`config.mk`:
```
export PLATFORM = asap7
export DESIGN_NAME = ddr5_cmd_sequencer
export DESIGN_NICKNAME = d
export VERILOG_FILES = /design/src/rtl/ddr5_cmd_sequencer_pkg.sv /design/src/rtl/ddr5_cmd_sequencer_timer.sv /design/src/rtl/ddr5_cmd_sequencer.sv
export SDC_FILE = /design/constraint.sdc
export NUM_CORES = 1
export LEC_CHECK = 0
export BUFFER_PORTS_ARGS = -buffer_cell BUFx4_ASAP7_75t_R
export CELL_PAD_IN_SITES_DETAIL_PLACEMENT = 1
export CELL_PAD_IN_SITES_GLOBAL_PLACEMENT = 1
export CORE_ASPECT_RATIO = 1.5
export CORE_MARGIN = 1.2
export CORE_UTILIZATION = 45
export CORNER = BC
export DETAILED_ROUTE_END_ITERATION = 12
export PLACE_DENSITY = 0.86
export SETUP_SLACK_MARGIN = 20.0
export SLEW_MARGIN = 20
export SYNTH_ARGS = -nofsm -noshare
export SYNTH_HDL_FRONTEND = slang
export SYNTH_SLANG_ARGS = --single-unit
```
`constraint.sdc`:
```
# times in ps, capacitances in fF
create_clock -name i_clock -period 600 [get_ports i_clock]
set_clock_uncertainty 15 [all_clocks]
set_input_delay 120 -clock i_clock [delete_from_list [all_inputs] [get_ports i_clock]]
set_output_delay 120 -clock i_clock [all_outputs]
set_load 1 [all_outputs]
```
`src/rtl/ddr5_cmd_sequencer_pkg.sv`:
```
// Shared types, state encoding and default DDR5 timing for the command sequencer.
// Optional open-page behaviour is selected with the OPEN_PAGE_EN macro.
package ddr5_cmd_sequencer_pkg;

   typedef enum logic [3:0] {
      CMD_NOP  = 4'd0,
      CMD_ACT0 = 4'd1,
      CMD_ACT1 = 4'd2,
      CMD_RD0  = 4'd3,
      CMD_RD1  = 4'd4,
      CMD_WR0  = 4'd5,
      CMD_WR1  = 4'd6,
      CMD_PRE  = 4'd7,
      CMD_REF  = 4'd8
   } cmd_e;

   typedef struct packed {
      logic        op;
      logic [2:0]  bg;
      logic [1:0]  bank;
      logic [15:0] row;
      logic [9:0]  col;
   } req_t;

   typedef logic [3:0] seq_state_t;

   localparam seq_state_t S_IDLE     = 4'd0;
   localparam seq_state_t S_ACT0     = 4'd1;
   localparam seq_state_t S_ACT1     = 4'd2;
   localparam seq_state_t S_WAIT_RCD = 4'd3;
   localparam seq_state_t S_COL0     = 4'd4;
   localparam seq_state_t S_COL1     = 4'd5;
   localparam seq_state_t S_WAIT_COL = 4'd6;
   localparam seq_state_t S_PRE      = 4'd7;
   localparam seq_state_t S_WAIT_RP  = 4'd8;
   localparam seq_state_t S_REF      = 4'd9;
   localparam seq_state_t S_WAIT_RFC = 4'd10;

   localparam int unsigned DEF_T_RCD   = 39;
   localparam int unsigned DEF_T_CL    = 40;
   localparam int unsigned DEF_T_CWL   = 38;
   localparam int unsigned DEF_T_WR    = 72;
   localparam int unsigned DEF_T_BURST = 8;
   localparam int unsigned DEF_T_RP    = 39;
   localparam int unsigned DEF_T_REFI  = 9360;
   localparam int unsigned DEF_T_RFC   = 708;

   function automatic int unsigned max_u(input int unsigned a, input int unsigned b);
      return (a > b) ? a : b;
   endfunction

endpackage

```
`src/rtl/ddr5_cmd_sequencer_timer.sv`:
```
// Down-counter with synchronous load; expired while the count sits at zero.
module ddr5_timer #(
   parameter int unsigned      WIDTH     = 8,
   parameter logic [WIDTH-1:0] RESET_VAL = '0
) (
   input  logic             i_clock,
   input  logic             i_reset_n,
   input  logic             i_load,
   input  logic [WIDTH-1:0] i_load_val,
   output logic             o_expired
);

   localparam logic [WIDTH-1:0] ONE = WIDTH'(1);

   logic [WIDTH-1:0] r_count;

   always_ff @(posedge i_clock) begin
      if (!i_reset_n) begin
         r_count <= RESET_VAL;
      end else if (i_load) begin
         r_count <= i_load_val;
      end else if (r_count != '0) begin
         r_count <= r_count - ONE;
      end
   end

   assign o_expired = (r_count == '0);

endmodule

```
`src/rtl/ddr5_cmd_sequencer.sv`:
```
// DDR5 command sequencer: request -> ACT -> RD/WR -> PRE with periodic REF insertion.
// Define OPEN_PAGE_EN to keep rows open between requests (default build is closed-page).
module ddr5_cmd_sequencer
   import ddr5_cmd_sequencer_pkg::*;
#(
   parameter int unsigned T_RCD   = DEF_T_RCD,
   parameter int unsigned T_CL    = DEF_T_CL,
   parameter int unsigned T_CWL   = DEF_T_CWL,
   parameter int unsigned T_WR    = DEF_T_WR,
   parameter int unsigned T_BURST = DEF_T_BURST,
   parameter int unsigned T_RP    = DEF_T_RP,
   parameter int unsigned T_REFI  = DEF_T_REFI,
   parameter int unsigned T_RFC   = DEF_T_RFC
) (
   input  logic        i_clock,
   input  logic        i_reset_n,
   input  logic        i_req_valid,
   output logic        o_req_ready,
   input  logic        i_req_op,
   input  logic [2:0]  i_req_bg,
   input  logic [1:0]  i_req_bank,
   input  logic [15:0] i_req_row,
   input  logic [9:0]  i_req_col,
   output logic        o_cmd_valid,
   output logic [3:0]  o_cmd,
   output logic [2:0]  o_cmd_bg,
   output logic [1:0]  o_cmd_bank,
   output logic [15:0] o_cmd_addr,
   output logic        o_done,
   output logic        o_ref_overrun
);

   localparam int unsigned T_RD_PRE = T_CL + T_BURST;
   localparam int unsigned T_WR_PRE = T_CWL + T_BURST + T_WR;
   localparam int unsigned T_MAX    = max_u(max_u(max_u(T_RCD, T_RD_PRE), max_u(T_WR_PRE, T_RP)),
                                            max_u(T_REFI, T_RFC));
   localparam int unsigned CW       = $clog2(T_MAX + 1);

   // Loaded on the issuing cycle; the successor issues the cycle after the count reaches zero.
   localparam logic [CW-1:0] LD_RCD  = CW'(T_RCD - 2);
   localparam logic [CW-1:0] LD_RD   = CW'(T_RD_PRE - 2);
   localparam logic [CW-1:0] LD_WR   = CW'(T_WR_PRE - 2);
   localparam logic [CW-1:0] LD_RP   = CW'(T_RP - 2);
   localparam logic [CW-1:0] LD_RFC  = CW'(T_RFC - 2);
   localparam logic [CW-1:0] LD_REFI = CW'(T_REFI - 1);

   seq_state_t    r_state, w_state_nxt;
   req_t          r_req;
   logic          r_ref_pending, r_ref_overrun;
   logic          w_accept, w_ref_issue;
   logic          w_wait_load, w_wait_exp, w_refi_exp;
   logic [CW-1:0] w_wait_val;
   logic [2:0]    w_pre_bg;
   logic [1:0]    w_pre_bank;

   assign o_req_ready   = (r_state == S_IDLE) & !r_ref_pending;
   assign w_accept      = o_req_ready & i_req_valid;
   assign w_ref_issue   = (r_state == S_REF);
   assign o_done        = (r_state == S_COL1);
   assign o_ref_overrun = r_ref_overrun;

`ifdef OPEN_PAGE_EN
   logic        r_open, r_have_req;
   logic [2:0]  r_open_bg;
   logic [1:0]  r_open_bank;
   logic [15:0] r_open_row;
   logic        w_hit;

   assign w_hit      = r_open & (r_open_bg == i_req_bg) & (r_open_bank == i_req_bank) &
                       (r_open_row == i_req_row);
   assign w_pre_bg   = r_open_bg;
   assign w_pre_bank = r_open_bank;

   always_ff @(posedge i_clock) begin
      if (!i_reset_n) begin
         r_open      <= 1'b0;
         r_have_req  <= 1'b0;
         r_open_bg   <= '0;
         r_open_bank <= '0;
         r_open_row  <= '0;
      end else begin
         if (w_accept) r_have_req <= r_open & !w_hit;
         else if (r_state == S_ACT0) r_have_req <= 1'b0;
         if (r_state == S_ACT0) begin
            r_open      <= 1'b1;
            r_open_bg   <= r_req.bg;
            r_open_bank <= r_req.bank;
            r_open_row  <= r_req.row;
         end else if (r_state == S_PRE) begin
            r_open <= 1'b0;
         end
      end
   end
`else
   assign w_pre_bg   = r_req.bg;
   assign w_pre_bank = r_req.bank;
`endif

   always_comb begin
      w_state_nxt = r_state;
      case (r_state)
         S_IDLE: begin
`ifdef OPEN_PAGE_EN
            if (r_ref_pending)    w_state_nxt = r_open ? S_PRE : S_REF;
            else if (i_req_valid) w_state_nxt = w_hit ? S_COL0 : (r_open ? S_PRE : S_ACT0);
`else
            if (r_ref_pending)    w_state_nxt = S_REF;
            else if (i_req_valid) w_state_nxt = S_ACT0;
`endif
         end
         S_ACT0:     w_state_nxt = S_ACT1;
         S_ACT1:     w_state_nxt = S_WAIT_RCD;
         S_WAIT_RCD: if (w_wait_exp) w_state_nxt = S_COL0;
         S_COL0:     w_state_nxt = S_COL1;
         S_COL1:     w_state_nxt = S_WAIT_COL;
`ifdef OPEN_PAGE_EN
         S_WAIT_COL: if (w_wait_exp) w_state_nxt = S_IDLE;
         S_WAIT_RP: begin
            if (w_wait_exp) begin
               if (r_have_req)         w_state_nxt = S_ACT0;
               else if (r_ref_pending) w_state_nxt = S_REF;
               else                    w_state_nxt = S_IDLE;
            end
         end
`else
         S_WAIT_COL: if (w_wait_exp) w_state_nxt = S_PRE;
         S_WAIT_RP:  if (w_wait_exp) w_state_nxt = S_IDLE;
`endif
         S_PRE:      w_state_nxt = S_WAIT_RP;
         S_REF:      w_state_nxt = S_WAIT_RFC;
         S_WAIT_RFC: if (w_wait_exp) w_state_nxt = S_IDLE;
         default:    w_state_nxt = S_IDLE;
      endcase
   end

   always_comb begin
      w_wait_load = 1'b1;
      w_wait_val  = '0;
      case (r_state)
         S_ACT0:  w_wait_val = LD_RCD;
         S_COL0:  w_wait_val = r_req.op ? LD_WR : LD_RD;
         S_PRE:   w_wait_val = LD_RP;
         S_REF:   w_wait_val = LD_RFC;
         default: w_wait_load = 1'b0;
      endcase
   end

   always_ff @(posedge i_clock) begin
      if (!i_reset_n) begin
         r_state       <= S_IDLE;
         r_req         <= '0;
         r_ref_pending <= 1'b0;
         r_ref_overrun <= 1'b0;
      end else begin
         r_state <= w_state_nxt;
         if (w_accept) r_req <= {i_req_op, i_req_bg, i_req_bank, i_req_row, i_req_col};
         r_ref_pending <= w_refi_exp | (r_ref_pending & !w_ref_issue);
         if (w_refi_exp & r_ref_pending & !w_ref_issue) r_ref_overrun <= 1'b1;
      end
   end

   always_comb begin
      o_cmd_valid = 1'b0;
      o_cmd       = CMD_NOP;
      o_cmd_bg    = '0;
      o_cmd_bank  = '0;
      o_cmd_addr  = '0;
      case (r_state)
         S_ACT0, S_ACT1: begin
            o_cmd_valid = 1'b1;
            o_cmd       = (r_state == S_ACT0) ? CMD_ACT0 : CMD_ACT1;
            o_cmd_bg    = r_req.bg;
            o_cmd_bank  = r_req.bank;
            o_cmd_addr  = r_req.row;
         end
         S_COL0, S_COL1: begin
            o_cmd_valid = 1'b1;
            if (r_state == S_COL0) o_cmd = r_req.op ? CMD_WR0 : CMD_RD0;
            else                   o_cmd = r_req.op ? CMD_WR1 : CMD_RD1;
            o_cmd_bg    = r_req.bg;
            o_cmd_bank  = r_req.bank;
            o_cmd_addr  = {6'b0, r_req.col};
         end
         S_PRE: begin
            o_cmd_valid = 1'b1;
            o_cmd       = CMD_PRE;
            o_cmd_bg    = w_pre_bg;
            o_cmd_bank  = w_pre_bank;
         end
         S_REF: begin
            o_cmd_valid = 1'b1;
            o_cmd       = CMD_REF;
         end
         default: ;
      endcase
   end

   ddr5_timer #(
      .WIDTH     (CW),
      .RESET_VAL ('0)
   ) u_wait_timer (
      .i_clock    (i_clock),
      .i_reset_n  (i_reset_n),
      .i_load     (w_wait_load),
      .i_load_val (w_wait_val),
      .o_expired  (w_wait_exp)
   );

   ddr5_timer #(
      .WIDTH     (CW),
      .RESET_VAL (LD_REFI)
   ) u_refi_timer (
      .i_clock    (i_clock),
      .i_reset_n  (i_reset_n),
      .i_load     (w_refi_exp),
      .i_load_val (LD_REFI),
      .o_expired  (w_refi_exp)
   );

endmodule

```
== Yosys cells after proc, flatten, opt, wreduce, memory -nomap -nowiden ==
Cells that the tools add are included.

* Bits in latches: 0
* Memories: 0
* Memory bits (writable): 0
* Bits of input ports: 35
* Word-level logic and storage cells: 70
* Output and inout port bits: 29
* Flip-flop bits (word level): 66
* ROM bits: 0

* Reduce and logical (&&, ||, !) cells: 17
* Add/subtract/negate cells: 2
* Div/mod/pow operators: 0
* Bitwise operators: 7
* Multiplexer cells: 20
* Equal/unequal tests: 14
* Magnitude comparators: 0
* Shift operators: 0
* $mul: 0

{| class="wikitable"
|+ Operators with widths
! cell !! count
|-
| $pmux 4 s10 || 1
|-
| $pmux 16 s2 || 1
|-
| $pmux 10 s3 || 1
|-
| $logic_not 14->1 || 2
|-
| $mux 14 || 2
|-
| $reduce_bool 14->1 || 2
|-
| $sub 14x1->14 const B || 2
|-
| $mux 4 || 5
|-
| $eq 4x3->1 const B || 4
|-
| $pmux 4 s4 || 1
|-
| $eq 4x4->1 const B || 3
|-
| $reduce_or 2->1 || 5
|-
| $mux 3 || 3
|-
| $eq 4x2->1 const B || 2
|-
| $mux 7 || 1
|-
| $mux 2 || 3
|-
| $ne 2x1->1 const B || 3
|-
| $reduce_or 6->1 || 1
|-
| $and 1x1->1 || 5
|-
| $reduce_or 5->1 || 1
|-
| $eq 4x1->1 const B || 1
|-
| $logic_not 4->1 || 1
|-
| $reduce_and 4->1 || 1
|-
| $reduce_or 4->1 || 1
|-
| other kinds (6) || 8
|}

== Longest topological paths before layout ==
Gate-level depths: netlist (run 1).

* Depth in word-level cells: 4
* Mapped depth: 6
* Depth with buffers taken out: 5

== By module ==
Synthesis (run 1) repeated with hierarchy kept, for this count alone.

* Cells, all modules: 392
* Area total of the unflattened synthesis: 53.771 sq um

{| class="wikitable"
|+ Modules (own cells, without submodules)
! module !! cells an instance !! area each (sq um) !! times used !! sequential area each (sq um)
|-
| ddr5_cmd_sequencer || 212 || 28.489 || 1 || 11.081
|-
| ddr5_timer (u_refi_timer) || 90 || 12.758 || 1 || 4.082
|-
| ddr5_timer (u_wait_timer) || 90 || 12.524 || 1 || 4.082
|}

== Worst setup path before layout (run 1) ==
OpenSTA, ideal clock, no wires.

* Path kind: flip-flop to output port
* From: reg r_state[1]
* To: out o_cmd_addr[6]
* Setup slack: 288.7 ps
* Cell stages (with the launch flop): 7
* Required time: 465.0 ps
* Arrival: 176.3 ps
* Buffers on the path: 3
* Path through: DFFHQNx1 BUFx2 XNOR2x2 OR2x2 BUFx2 BUFx2 OAI22x1

* Word-level cells in the longest chain between the ends: 3
* Elaborated cells between the ends (all ways): 7
* Classes of those cells: eq/ne: 4; mux: 1; reduce/logical: 2

{| class="wikitable"
|+ Ends and longest elaborated chain
! item !! line !! source
|-
| start: declaration || ddr5_cmd_sequencer.sv:47 || <nowiki>seq_state_t r_state, w_state_nxt;</nowiki>
|-
| start signal: assignment || ddr5_cmd_sequencer.sv:155 || <nowiki>r_state <= w_state_nxt;</nowiki>
|-
| $eq 4x3->1, or another cell as far along || ddr5_cmd_sequencer.sv:168 || <nowiki>case (r_state)</nowiki>
|-
| $reduce_or 2->1 || -- ||
|-
| $pmux 16 s2 * || ddr5_cmd_sequencer.sv:168 ||
|-
| end: declaration || ddr5_cmd_sequencer.sv:28 || <nowiki>output logic [15:0] o_cmd_addr,</nowiki>
|}

Every way passes the cells marked *; elsewhere a longest branch is shown, timed or not.

== Worst setup path after layout (run 1) ==
Ends and elaborated chain as after synthesis.

==> flow_metrics.py, run 1 <==
metrics = {
    "global_route": {
        "grt-ovfl-total": 0,
        "grt_max_degree": 64,
        "grt_pass1_vias": 3305,
        "grt_pass1_wl_mm": 1.57,
        "grt_use_total_pct": 7.61,
    },
    "placed_design": {
        "dp_cells": 472,
        "place.gp.congestion": 0.539,
        "io_buffer_count": 63,
        "post-place-ws_ps": 253,
        "place_hpwl_um": 714,
        "placed_cell_area_um2": 54.7,
    },
    "clock_network": {
        "cts.clk_slew.worst_paths_ps": 18,
        "clk_latency_ps": 47,
        "cts_hold_buf": 0,
        "cts_max_level": 3,
        "cts_tree": "built",
        "cts_setup_buffers": 0,
        "clock_path_buffers": 2,
        "post_cts_resize_count": 0,
        "root_buffer": "BUFx4",
        "cts.sinks": 66,
        "cts_buffers": 9,
    },
    "sta": {
        "fmax_mhz": 2480,
        "max-slew-margin-rel_pct": 38.8,
        "tightest_slew_ps": 196,
        "final-setup-viol-count": 0,
        "rsz0062_at_grt": "no",
        "setup_tns_ps": 0,
        "maxSlewViolCount": 0,
        "layout_setup_ws_ps": 196,
        "post-route-period-util_pct": 67.3,
        "min_period_ps": 404,
        "final_hold_viol_count": 0,
    },
    "synthesis": {
        "synth_area_leader_cell": "DFFHQNx1",
        "syn-instance-count": 339,
        "syn_area_per_cell_um2": 0.139,
        "synth_fp_nets": 374,
        "synth_top_area_share_pct": 40.9,
        "synth-seq-area-share_pct": 40.9,
        "synth_comb_area_leader": "simple AND/OR/NAND/NOR gates",
        "syn_area_um2": 47.1,
        "synth-simple-area-share_pct": 25.8,
        "synthXorXnorAreaFrac_pct": 5.45,
        "synth_compound_area_share_pct": 23.2,
        "ys_types": 29,
        "ys.warnings.count": 1,
        "yosys-top-cells-area": "DFFHQNx1 (41%), OA211x2 (9.4%), NAND2x1 (7.4%)",
        "synth-adder-area-share_pct": 0,
        "ys_ff_latch": 66,
    },
    "worst_setup_path": {
        "arrival_ps": 269,
        "cp-start-kind": "flop",
        "required_ps": 465,
        "worstPathMaxFanout": 13,
        "end_kind": "output pin",
        "crit_type": "flop to output pin",
    },
    "die": {
        "die_x_um": 10.7,
        "die_y_um": 14.9,
        "core_region_area_um2": 100,
        "die-area_um2": 160,
        "start_util_pct": 46.9,
        "ios": 64,
        "placementRows": 45,
    },
    "power_and_ir_drop": {
        "cellPowerDensity_nw_per_um2": 10200,
        "p_leak_nw": 35.2,
        "peakVddDrop_mv": 2.04,
    },
    "detailed_routing": {
        "dr_wl_m4_um": 88,
        "drt_iter0_markers": 84,
        "dr.pass1.iters": 2,
        "viasPerCell": 6.70,
        "detail-route-antenna-nets": 0,
        "route.m3.wl_um": 486,
        "wl_per_cell_um": 1.96,
        "wl_um": 955,
        "wl_m2_um": 346,
        "drcViolationCount": 0,
        "num_vias": 3272,
    },
    "finish": {
        "final_cell_mix": "BUFx4 (72), DFFHQNx1 (66), NAND2x1 (39), OA211x2 (38)",
        "fillers": 684,
        "nets": 428,
        "final_area_um2": 56.2,
        "instances_no_fill": 488,
        "multi_input_area_um2": 25.7,
        "antenna_cells": 0,
        "layout_commonest_cell": "BUFx4",
        "drive_above_1_share_pct": 43.5,
        "utilization_pct": 56.0,
        "area_growth_pct": 19.4,
        "regArea_um2": 19.2,
    },
    "job": {
        "drv_cap": 0,
    },
    "status": {
        "outcome": "completed",
    },
    "hold_path": {
        "hold_path.class": "flop to flop",
    },
}
==> area by class of cell <==
cell class	instances	area share, %
Clock buffer	10	1.84
Inverter	16	1.25
Timing Repair Buffer	63	11.4
Multi-Input combinational cell	237	45.7
Sequential cell	66	34.3
Tap cell	90	4.67
Clock inverter	6	0.882
==> kinds of logic after synthesis <==
logic type | Yosys count
AND/OR/NAND/NOR | 127
XOR/XNOR | 16
AO/OA/AOI/OAI | 94
flip-flops | 66
buffers and inverters | 36
==> Yosys cell counts <==
| library cell | count |
|---|---|
| AND4x2 | 3 |
| OR4x1 | 1 |
| AND5x2 | 3 |
| OR2x2 | 1 |
| OAI22x1 | 10 |
| AO31x2 | 1 |
| OA211x2 | 38 |
| XOR2x2 | 1 |
| NAND3x1 | 1 |
| AND3x1 | 20 |
| OA21x2 | 16 |
| AO21x1 | 11 |
| DFFHQNx1 | 66 |
| AND4x1 | 8 |
| OAI21x1 | 3 |
| AND5x1 | 1 |
| INVx1 | 16 |
| XNOR2x2 | 15 |
| NAND2x1 | 40 |
| AO22x1 | 2 |
| BUFx3 | 3 |
| AND2x2 | 14 |
| BUFx2 | 17 |
| AND2x4 | 1 |
| NOR2x1 | 20 |
| AOI21x1 | 11 |
| OR3x1 | 13 |
| AO221x1 | 2 |
| OR5x1 | 1 |
==> critical path: stages (launching register included) <==
cell and delay, ps:
DFFHQNx1 68, INVx1 36, OR3x1 64, OAI22x1 22
BUFx4 24
==> power by group <==
group | switching (W) | internal (W)
clock network | 0.0000663 | 0.0000459
logic | 0.0000938 | 0.000127
registers | 0.0000321 | 0.000208
==> layer usage <==
| metal | track usage, % | vias up | share of wire [%] |
|---|---|---|---|
| M6 | 0 | 0 | 0 |
| M1 | - | 1314 | - |
| M5 | 2.77 | 0 | 3.5 |
| M2 | 14.6 | 1790 | 36 |
| M3 | 15.6 | 134 | 51 |
| M7 | 0 | - | 0 |
| M4 | 4.14 | 34 | 9.2 |
==> flip-flops by register name, summed over array words and instances, names as in the netlist <==
signal and count:
u_wait_timer.r_count 14, w_pre_bank 2, u_refi_timer.r_count 14, r_state 4
w_pre_bg 3, r_req 27, o_ref_overrun 1, r_ref_pending 1
==> worst paths after layout <==
check                                              from                      end  slack, ps  cells after the start
worst max-delay path                         r_state[1]            o_cmd_addr[6]        196                      4
worst min-delay path            u_refi_timer.r_count[4]  u_refi_timer.r_count[4]         37                      2
worst max register to register               r_state[3]              w_pre_bg[0]        325                      4
worst min register to register  u_refi_timer.r_count[4]  u_refi_timer.r_count[4]         37                      2
==> through the flow <==
| step | total power, W | hold slack [ps] |
|---|---|---|
| 5_1_grt | 0.000592 | 38.4 |
| 2_1_floorplan | 0.000428 | 34.2 |
| 3_3_place_gp | 0.000463 | 35.3 |
| 4_1_cts | 0.000575 | 37.2 |
| 3_5_place_dp | 0.000467 | 36.9 |
| 6_report | 0.000573 | 37.0 |
Note: power is estimated with default switching activity, not from simulation.
==> inputs of run 2 (changes only) <==
--- a/config.mk
+++ b/config.mk
@@ -10,10 +10,10 @@
 export CELL_PAD_IN_SITES_GLOBAL_PLACEMENT = 1
 export CORE_ASPECT_RATIO = 1.5
 export CORE_MARGIN = 1.2
-export CORE_UTILIZATION = 45
+export CORE_UTILIZATION = 41
 export CORNER = BC
 export DETAILED_ROUTE_END_ITERATION = 12
-export PLACE_DENSITY = 0.86
+export PLACE_DENSITY = 0.82
 export SETUP_SLACK_MARGIN = 20.0
 export SLEW_MARGIN = 20
 export SYNTH_ARGS = -nofsm -noshare
==> constraint.sdc (replaced) <==
# times in ps, capacitances in fF
create_clock -name i_clock -period 350 [get_ports i_clock]
set_clock_uncertainty 15 [all_clocks]
set_input_delay 70 -clock i_clock [delete_from_list [all_inputs] [get_ports i_clock]]
set_output_delay 70 -clock i_clock [all_outputs]
set_load 1 [all_outputs]
==> run 2 against run 1 <==
Effect of this change: via count is 1.3% lower; count of clock-buffer cells in the layout grew 1; design area up 2.2%; sequential cell count did not move; total power is 82% higher; worst setup slack worse by 170 ps; hold slack worse by 5.2 ps; critical path depth up 1; register-to-register slack worse by 220 ps; global-route usage decreased by 0.83 points; wire length down 1.3%; critical endpoint is now o_cmd[0].
==> flow_metrics.py, run 2 (same netlist as run 1, synthesis figures left out) <==
metrics = {
    "finish": {
        "top_register": "r_req",
        "antenna_cells": 0,
        "area_growth_pct": 22.1,
        "layout_commonest_cell": "BUFx4",
        "final_cell_mix": "BUFx4 (72), DFFHQNx1 (64), NAND2x1 (39), OA211x2 (38)",
        "final_area_um2": 57.4,
        "utilization_pct": 51.0,
        "nets": 432,
        "drive_above_1_share_pct": 44.8,
        "top_regs": "r_req: 27 flops, u_refi_timer.r_count: 14 flops, u_wait_timer.r_count: 14 flops",
        "largest_reg_flops": 27,
    },
    "placed_design": {
        "io_buffer_count": 63,
        "placed_cell_area_um2": 55.2,
        "post-place-ws_ps": 68.2,
        "place_hpwl_um": 703,
        "place.gp.congestion": 0.524,
    },
    "clock_network": {
        "root_buffer": "BUFx4",
        "cts.clk_slew.worst_paths_ps": 18,
        "post_cts_resize_count": 1,
        "cts_setup_buffers": 0,
        "cts_max_level": 3,
        "cts.sinks": 66,
        "clk_latency_ps": 46,
        "cts_hold_buf": 0,
        "cts_tree": "built",
        "clock_path_buffers": 2,
        "cts_buffers": 9,
    },
    "sta": {
        "max-slew-margin-rel_pct": 64.2,
        "layout_setup_ws_ps": 31.1,
        "min_period_ps": 319,
        "final-setup-viol-count": 0,
        "fmax_mhz": 3140,
        "maxSlewViolCount": 0,
        "post-route-period-util_pct": 91.1,
        "final_hold_viol_count": 0,
        "rsz0062_at_grt": "no",
        "setup_tns_ps": 0,
        "tightest_slew_ps": 115,
    },
    "die": {
        "start_util_pct": 41.8,
        "die_x_um": 11.1,
        "core_region_area_um2": 113,
        "placementRows": 48,
        "die-area_um2": 173,
        "die_y_um": 15.5,
        "ios": 64,
    },
    "worst_setup_path": {
        "crit_top_cell": "INVx1",
        "rrSetupSlack_ps": 103,
        "max_stage_delay_ps": 65,
        "crit_slowest_cell": "DFFHQNx2",
        "arrival_ps": 234,
        "cp_top_family": "buffers and inverters",
        "required_ps": 265,
        "crit_buf_inv": 3,
        "crit_type": "flop to output pin",
        "cp-start-kind": "flop",
        "end_kind": "output pin",
        "worstPathMaxFanout": 14,
        "crit_chain": "INVx1 > AND3x1 > NOR2x1 > INVx1 > BUFx4",
    },
    "global_route": {
        "grt_max_degree": 49,
        "grt_pass1_vias": 3284,
        "grt-ovfl-total": 0,
        "grt_use_total_pct": 6.79,
        "grt_pass1_wl_mm": 1.55,
    },
    "detailed_routing": {
        "drt_iter0_markers": 42,
        "viasPerCell": 6.48,
        "drcViolationCount": 0,
        "detail-route-antenna-nets": 0,
        "num_vias": 3229,
        "dr.pass1.iters": 4,
        "wl_um": 943,
        "wl_per_cell_um": 1.89,
    },
    "job": {
        "drv_cap": 0,
    },
    "status": {
        "outcome": "completed",
    },
    "hold_path": {
        "hold_path.class": "input pin to flop",
    },
    "power_and_ir_drop": {
        "power.total_w": 0.00105,
        "p_leak_nw": 36.5,
        "cellPowerDensity_nw_per_um2": 18200,
        "peakVddDrop_mv": 5.17,
    },
}
==> run 2: changes by cell type in the layout (fill, tap and decap cells not counted), moves of 2 or more <==
| cell | delta |
|---|---|
| BUFx3 | +3 |
| DFFHQNx1 | -2 |
| INVx5 | -2 |
| BUFx24 | +2 |
| DFFHQNx2 | +2 |
==> run 2: power by group <==
part	switching, W	internal, W	leakage [nW]
sequential	0.0000517	0.000356	10.6
clock	0.000114	0.000144	1.84
combinational	0.000163	0.000217	24.1
==> run 2: final cells by class <==
type / instances / area, um^2
sequential: 66 / 19.3
clock buffer: 11 / 1.79
clock inverter: 5 / 0.365
multi-input combinational: 237 / 25.7
fill: 715 / 55.2
timing repair buffer: 67 / 6.84
inverter: 16 / 0.700
tap: 96 / 2.80
==> run 2: routing by layer <==
| metal | GRT usage (%) | vias to the layer above | wire [um] |
|---|---|---|---|
| M1 | - | 1322 | - |
| M2 | 13.2 | 1747 | 347 |
| M3 | 13.9 | 125 | 484 |
| M4 | 3.43 | 35 | 82 |
| M5 | 2.50 | 0 | 29 |
| M6 | 0 | 0 | 0 |
| M7 | 0 | - | 0 |
==> run 2: worst paths after layout <==
| path | from | to | cells after the start |
|---|---|---|---|
| max | r_state[0] | o_cmd[0] | 5 |
| min | i_req_row[4] | r_req[14] | 2 |
| max reg2reg | r_state[0] | r_req[6] | 6 |
| min reg2reg | u_refi_timer.r_count[13] | u_refi_timer.r_count[9] | 2 |
==> run 2: metrics by stage <==
step	hold slack, ps	std cells
2_1_floorplan	34.2	339
3_3_place_gp	35.4	482
3_5_place_dp	36.0	482
4_1_cts	31.0	498
5_1_grt	29.1	498
6_report	31.7	498
==> run 2: worst reg2reg max path: stages, from the launching register on <==
cell and delay [ps]:
DFFHQNx2 64, AND4x1 33, AND2x4 18, NAND2x2 36, BUFx6f 39, NAND2x1 14
OA211x2 20
